## src/rtl/dft_dump_collector.sv

```systemverilog
// Scan-dump collector: requests a dump from dft_top, buffers every strobed word in
// a FIFO and lets host logic drain it through a registered single-word pop port.
module dft_dump_collector #(
    parameter int DEPTH  = 64,
    parameter int ADDR_W = 6
) (
    input  logic              clk,
    input  logic              reset,
    input  logic              start,
    output logic              busy,
    output logic              done,
    output logic              overflow,
    output logic [ADDR_W:0]   word_cnt,
    output logic              dft_val_op,
    input  logic              dft_op_ack,
    input  logic [31:0]       dft_out,
    input  logic              dft_out_strobe,
    input  logic              dft_op_commit,
    output logic              dft_commit_ack,
    input  logic              rd_en,
    output logic [31:0]       rd_data,
    output logic              rd_valid,
    output logic              empty
);

    localparam logic [2:0] ST_IDLE    = 3'd0;
    localparam logic [2:0] ST_REQ     = 3'd1;
    localparam logic [2:0] ST_CAPTURE = 3'd2;
    localparam logic [2:0] ST_ACK     = 3'd3;
    localparam logic [2:0] ST_DONE    = 3'd4;

    localparam logic [ADDR_W:0]   CNT_FULL = (ADDR_W + 1)'(DEPTH);
    localparam logic [ADDR_W:0]   CNT_ONE  = (ADDR_W + 1)'(1);
    localparam logic [ADDR_W:0]   CNT_ZERO = (ADDR_W + 1)'(0);
    localparam logic [ADDR_W-1:0] PTR_ONE  = ADDR_W'(1);
    localparam logic [ADDR_W-1:0] PTR_ZERO = ADDR_W'(0);

    logic [2:0]        state_r;
    logic [2:0]        state_next_s;
    logic              ack_first_r;
    logic [31:0]       mem_r [DEPTH];
    logic [ADDR_W-1:0] wr_ptr_r;
    logic [ADDR_W-1:0] rd_ptr_r;
    logic [ADDR_W:0]   cnt_r;
    logic [ADDR_W:0]   cnt_next_s;
    logic              busy_r;
    logic              done_r;
    logic              val_op_r;
    logic              commit_ack_r;
    logic              overflow_r;
    logic              empty_r;
    logic [31:0]       rd_data_r;
    logic              rd_valid_r;

    logic              flush_s;
    logic              accept_s;
    logic              full_s;
    logic              wr_s;
    logic              drop_s;
    logic              rd_s;

    // Next-state decode of the dump handshake
    always_comb begin
        state_next_s = state_r;
        case (state_r)
            ST_IDLE, ST_DONE: begin
                if (start) begin
                    state_next_s = ST_REQ;
                end else begin
                    state_next_s = ST_IDLE;
                end
            end
            ST_REQ: begin
                if (dft_op_ack) begin
                    state_next_s = ST_CAPTURE;
                end else begin
                    state_next_s = ST_REQ;
                end
            end
            ST_CAPTURE: begin
                if (dft_op_commit) begin
                    state_next_s = ST_ACK;
                end else begin
                    state_next_s = ST_CAPTURE;
                end
            end
            ST_ACK: begin
                if (!dft_op_commit) begin
                    state_next_s = ST_DONE;
                end else begin
                    state_next_s = ST_ACK;
                end
            end
            default: state_next_s = ST_IDLE;
        endcase
    end

    // FIFO write/pop qualification; a pop never frees room for a same-cycle write
    always_comb begin
        flush_s  = ((state_r == ST_IDLE) || (state_r == ST_DONE)) && start;
        accept_s = (state_r == ST_REQ) || (state_r == ST_CAPTURE) ||
                   ((state_r == ST_ACK) && ack_first_r);
        full_s   = (cnt_r == CNT_FULL);
        wr_s     = accept_s && dft_out_strobe && !full_s;
        drop_s   = accept_s && dft_out_strobe && full_s;
        rd_s     = rd_en && (cnt_r != CNT_ZERO);
    end

    // Occupancy update; flush can only coincide with a pop, never with a write
    always_comb begin
        cnt_next_s = cnt_r;
        if (flush_s) begin
            cnt_next_s = CNT_ZERO;
        end else begin
            case ({wr_s, rd_s})
                2'b10:   cnt_next_s = cnt_r + CNT_ONE;
                2'b01:   cnt_next_s = cnt_r - CNT_ONE;
                default: cnt_next_s = cnt_r;
            endcase
        end
    end

    // FSM state and registered handshake/status outputs
    always_ff @(posedge clk) begin
        if (reset) begin
            state_r      <= ST_IDLE;
            ack_first_r  <= 1'b0;
            busy_r       <= 1'b0;
            done_r       <= 1'b0;
            val_op_r     <= 1'b0;
            commit_ack_r <= 1'b0;
        end else begin
            state_r      <= state_next_s;
            ack_first_r  <= (state_next_s == ST_ACK) && (state_r != ST_ACK);
            busy_r       <= (state_next_s == ST_REQ) || (state_next_s == ST_CAPTURE) ||
                            (state_next_s == ST_ACK);
            done_r       <= (state_next_s == ST_DONE);
            val_op_r     <= (state_next_s == ST_REQ);
            commit_ack_r <= (state_next_s == ST_ACK);
        end
    end

    // FIFO pointers, occupancy and sticky overflow
    always_ff @(posedge clk) begin
        if (reset) begin
            wr_ptr_r   <= PTR_ZERO;
            rd_ptr_r   <= PTR_ZERO;
            cnt_r      <= CNT_ZERO;
            empty_r    <= 1'b1;
            overflow_r <= 1'b0;
        end else begin
            cnt_r   <= cnt_next_s;
            empty_r <= (cnt_next_s == CNT_ZERO);
            if (flush_s) begin
                wr_ptr_r   <= PTR_ZERO;
                rd_ptr_r   <= PTR_ZERO;
                overflow_r <= 1'b0;
            end else begin
                if (wr_s) begin
                    wr_ptr_r <= wr_ptr_r + PTR_ONE;
                end
                if (rd_s) begin
                    rd_ptr_r <= rd_ptr_r + PTR_ONE;
                end
                if (drop_s) begin
                    overflow_r <= 1'b1;
                end
            end
        end
    end

    // Storage array; contents need no reset since occupancy gates every read
    always_ff @(posedge clk) begin
        if (wr_s) begin
            mem_r[wr_ptr_r] <= dft_out;
        end
    end

    // Registered pop port; rd_data holds its last value when nothing is popped
    always_ff @(posedge clk) begin
        if (reset) begin
            rd_data_r  <= 32'h0000_0000;
            rd_valid_r <= 1'b0;
        end else begin
            rd_valid_r <= rd_s;
            if (rd_s) begin
                rd_data_r <= mem_r[rd_ptr_r];
            end
        end
    end

    assign busy           = busy_r;
    assign done           = done_r;
    assign overflow       = overflow_r;
    assign word_cnt       = cnt_r;
    assign dft_val_op     = val_op_r;
    assign dft_commit_ack = commit_ack_r;
    assign rd_data        = rd_data_r;
    assign rd_valid       = rd_valid_r;
    assign empty          = empty_r;

endmodule
```

## config.mk

```make
export PLATFORM = ihp-sg13g2
export DESIGN_NAME = dft_dump_collector
export DESIGN_NICKNAME = d
export VERILOG_FILES = /design/src/rtl/dft_dump_collector.sv
export SDC_FILE = /design/constraint.sdc
export NUM_CORES = 2
export LEC_CHECK = 0
export BUFFER_PORTS_ARGS = -buffer_cell sg13g2_buf_2
export CORE_MARGIN = 30
export CORE_UTILIZATION = 45
export CTS_BUF_LIST = sg13g2_buf_2 sg13g2_buf_4 sg13g2_buf_8
export CTS_CLUSTER_DIAMETER = 80
export DETAILED_ROUTE_END_ITERATION = 8
export HOLD_SLACK_MARGIN = 0.08
export PLACE_DENSITY_LB_ADDON = 0.2
export SLEW_MARGIN = 20
export SYNTH_ARGS = -nofsm -noshare
export SYNTH_HDL_FRONTEND = slang
export SYNTH_SLANG_ARGS = --single-unit
```

## constraint.sdc

```tcl
create_clock -name clk -period 2.3 [get_ports clk]
set_clock_uncertainty 0.2 [all_clocks]
set_input_delay 0.23 -clock clk [delete_from_list [all_inputs] [get_ports clk]]
set_output_delay 0.23 -clock clk [all_outputs]
set_load 0.05 [all_outputs]
```

==> impl_metrics.csv <==
group,metric,value,unit
timing,slew-limit-headroom,80.6,%
global_routing,grt_pass1_wl,518000,um
timing,period_needed,2170,ps
routing,totalWireLength,358000,um
floorplan,n_tap_cell,0,
flow_run,max-cap-violations,0,
critical_path,path_cells,"buf_2 > buf_2 > buf_4 > buf_1 > mux4_1 > mux4_1 > nand3_1 > nand4_1",
synth,syn_area,180000,sq um
critical_path,path_max_fanout,8,
global_routing,grt_start_max_net_pins,17,
synth,synthTopCellsByCount,"dfrbpq_1 (2109), mux2_1 (2057), mux4_1 (577)",
synth,yosysWarnings,1,
layout,drive_above_1_share,10.4,%
clocking,clock_sinks,2109,
synth,synth_ff_type,"dfrbpq_1",
layout,area_growth,15.1,%
synth,ys_types,38,
critical_path,critPathRequiredTime,2480,ps
outcome,violations,"max-fanout violations",
timing,final-hold-violation-count,0,
global_routing,grt_overflow_total,0,
timing,max_freq,0.461,GHz
floorplan,start_util,45.1,%
floorplan,dieArea,479000,sq um
routing,vias,55600,
timing,final.period_utilization,94.4,%
outcome,outcome,"finished, violations left",
placement,dpl_cell_area,197000,sq um
clocking,cts_buffers,347,
floorplan,ios,85,
routing,drt-initial-drc-count,2430,
critical_path,cp-start-kind,"register",
synth,synth_area_leaders,"dfrbpq_1 (57%), mux2_1 (21%), mux4_1 (12%)",
clocking,ctsLongestPathBuffers,4,
routing,viasPerCell,6.03,
placement,place_ws,-180,ps
layout,fin_nets,9219,
routing,drc,0,
synth,ys_seq_area_share,57.4,%
critical_path,critPathKind,"reg -> reg",
clocking,h-tree-depth,6,
layout,final_core_util,51.9,%
clocking,clkTransAtPathRegs,30,ps
synth,synth.avg_cell_area,29.0,sq um
critical_path,arrival,2350,ps
floorplan,die_w,692,um
placement,place.gp.congestion,0.477,
clocking,clock_latency,540,ps
critical_path,critical_path.slowest_cell,"mux4_1",
timing,finalWorstSetupSlack,130,ps
pwr,p_total,0.0846,W
synth,synth_seq_cells,2109,
clocking,root_buffer,"buf_8",
synth,synth_area_leader_cell,"dfrbpq_1",
global_routing,antenna_found_initial,9,
timing,drv_slew,0,
worst_hold_path,hold_class,"reg -> reg",
global_routing,track_usage,9.38,%
timing,fin_hold_ws,107,ps
clocking,cts_tree,"done",
global_routing,grt_pass1_vias,61700,
routing,dr.pass1.iters,4,
floorplan,num_rows,167,
floorplan,die-height,692,um
synth,netlist.area_leader.share,57.4,%
timing,setup_viol,0,
timing,drv_fanout,2,
pwr,powerDensity,409,nW/um^2
pwr,p_leak,13300,nW
routing,wl_per_cell,38.8,um
floorplan,core_area,399000,sq um
critical_path,endpoint_kind,"register",
timing,rsz0062_at_grt,"no",
synth,synthCells,6206,
placement,hpwl,269000,um
critical_path,slowest_delay,300,ps
synth,yosysMostFrequentCell,"dfrbpq_1",
layout,final_area,207000,sq um
pwr,ir_drop,6580,uV
routing,ant_nets,0,
placement,numPortBuffers,84,
timing,worstMarginPinSlew,485,ps
-- critical path: cells and delay by family (launching register included) --
family	cells	cell delay, ps
muxes	2	560
DFF	1	200
buffers and inverters	4	820
and+or+nand+nor	2	230
-- layer usage --
layer	routed length [um]	GRT usage (%)
Metal2	186000	21.7
Metal3	168000	16.2
Metal4	4260	0.0796
Metal5	30	0
-- logic make-up (layout without fill, tap and decap cells) --
family,count (synthesis),count (layout),synth area share (%)
AOI/OAI and AO/OA,207,207,1.13
DFF,2109,2109,57.4
muxes,2634,2634,33.0
and+or+nand+nor,468,468,2.30
other,1,2110,0.00403
buffers and inverters,772,1674,6.04
xor gates and xnor gates,15,15,0.121
-- final cells by class --
class                   count  area [sq um]
inverters                  11          59.9
fillers                 20500        192000
tie cells                2109         15300
clock buffers             378          8920
repair buffers           1278         13600
multi-input cells        3324         65700
clock inverters             7          50.8
diodes                      1          5.44
flip-flops and latches   2109        103000
-- stage by stage --
| step | instances | setup TNS (ps) |
|---|---|---|
| floorplan | 8314 | 0 |
| global placement | 8766 | -4940 |
| detailed placement | 8766 | -3970 |
| CTS | 9212 | 0 |
| global route | 9216 | 0 |
| finish | 9217 | 0 |
-- repair_timing --
action                                  4_1_cts  5_1_grt
setup buffers                                 1        2
hold buffers                                 60        2
pin swaps                                     1        2
endpoints found under the hold margin      1474        3
endpoints found under the setup margin       32      499
resized for setup                             1        7
-- sequential cells by signal, indices dropped and copies added, names as in the netlist --
register,cells
ack_first_r,1
empty,1
mem_r,2048
busy,1
wr_ptr_r,6
rd_valid,1
dft_val_op,1
state_r,3
overflow,1
rd_ptr_r,6
rd_data,32
dft_commit_ack,1
word_cnt,7
-- final timing paths --
kind / startpoint / endpoint / slack, ps / cells after the start
hold reg to reg: rd_data[1] / rd_data[1] / 110 / 2
hold / removal: rd_data[1] / rd_data[1] / 110 / 2
setup / recovery: rd_ptr_r[0] / rd_data[6] / 130 / 8
setup reg to reg: rd_ptr_r[0] / rd_data[6] / 130 / 8
-- layout by cell type, fill, tap and decap left out, drive strengths merged --
cell type	instances
nand4	34
xnor2	9
mux2	2057
and4	1
o21ai	118
or3	1
a21o	3
tiehi	2109
or2	2
nor4	6
nand2	79
xor2	6
nor2b	28
nand2b	148
a22oi	70
and2	9
mux4	577
dlygate4sd3	62
dfrbpq	2109
buf	1594
inv	18
nand3b	2
nor3	12
a221oi	4
nand3	70
and3	3
antennanp	1
a21oi	12
nor2	73
-- power breakdown --
part | switching, W | internal, W
sequential | 0.000345 | 0.0505
clock | 0.00965 | 0.0121
combinational | 0.00455 | 0.00742
(Power assumes the default switching activity.)
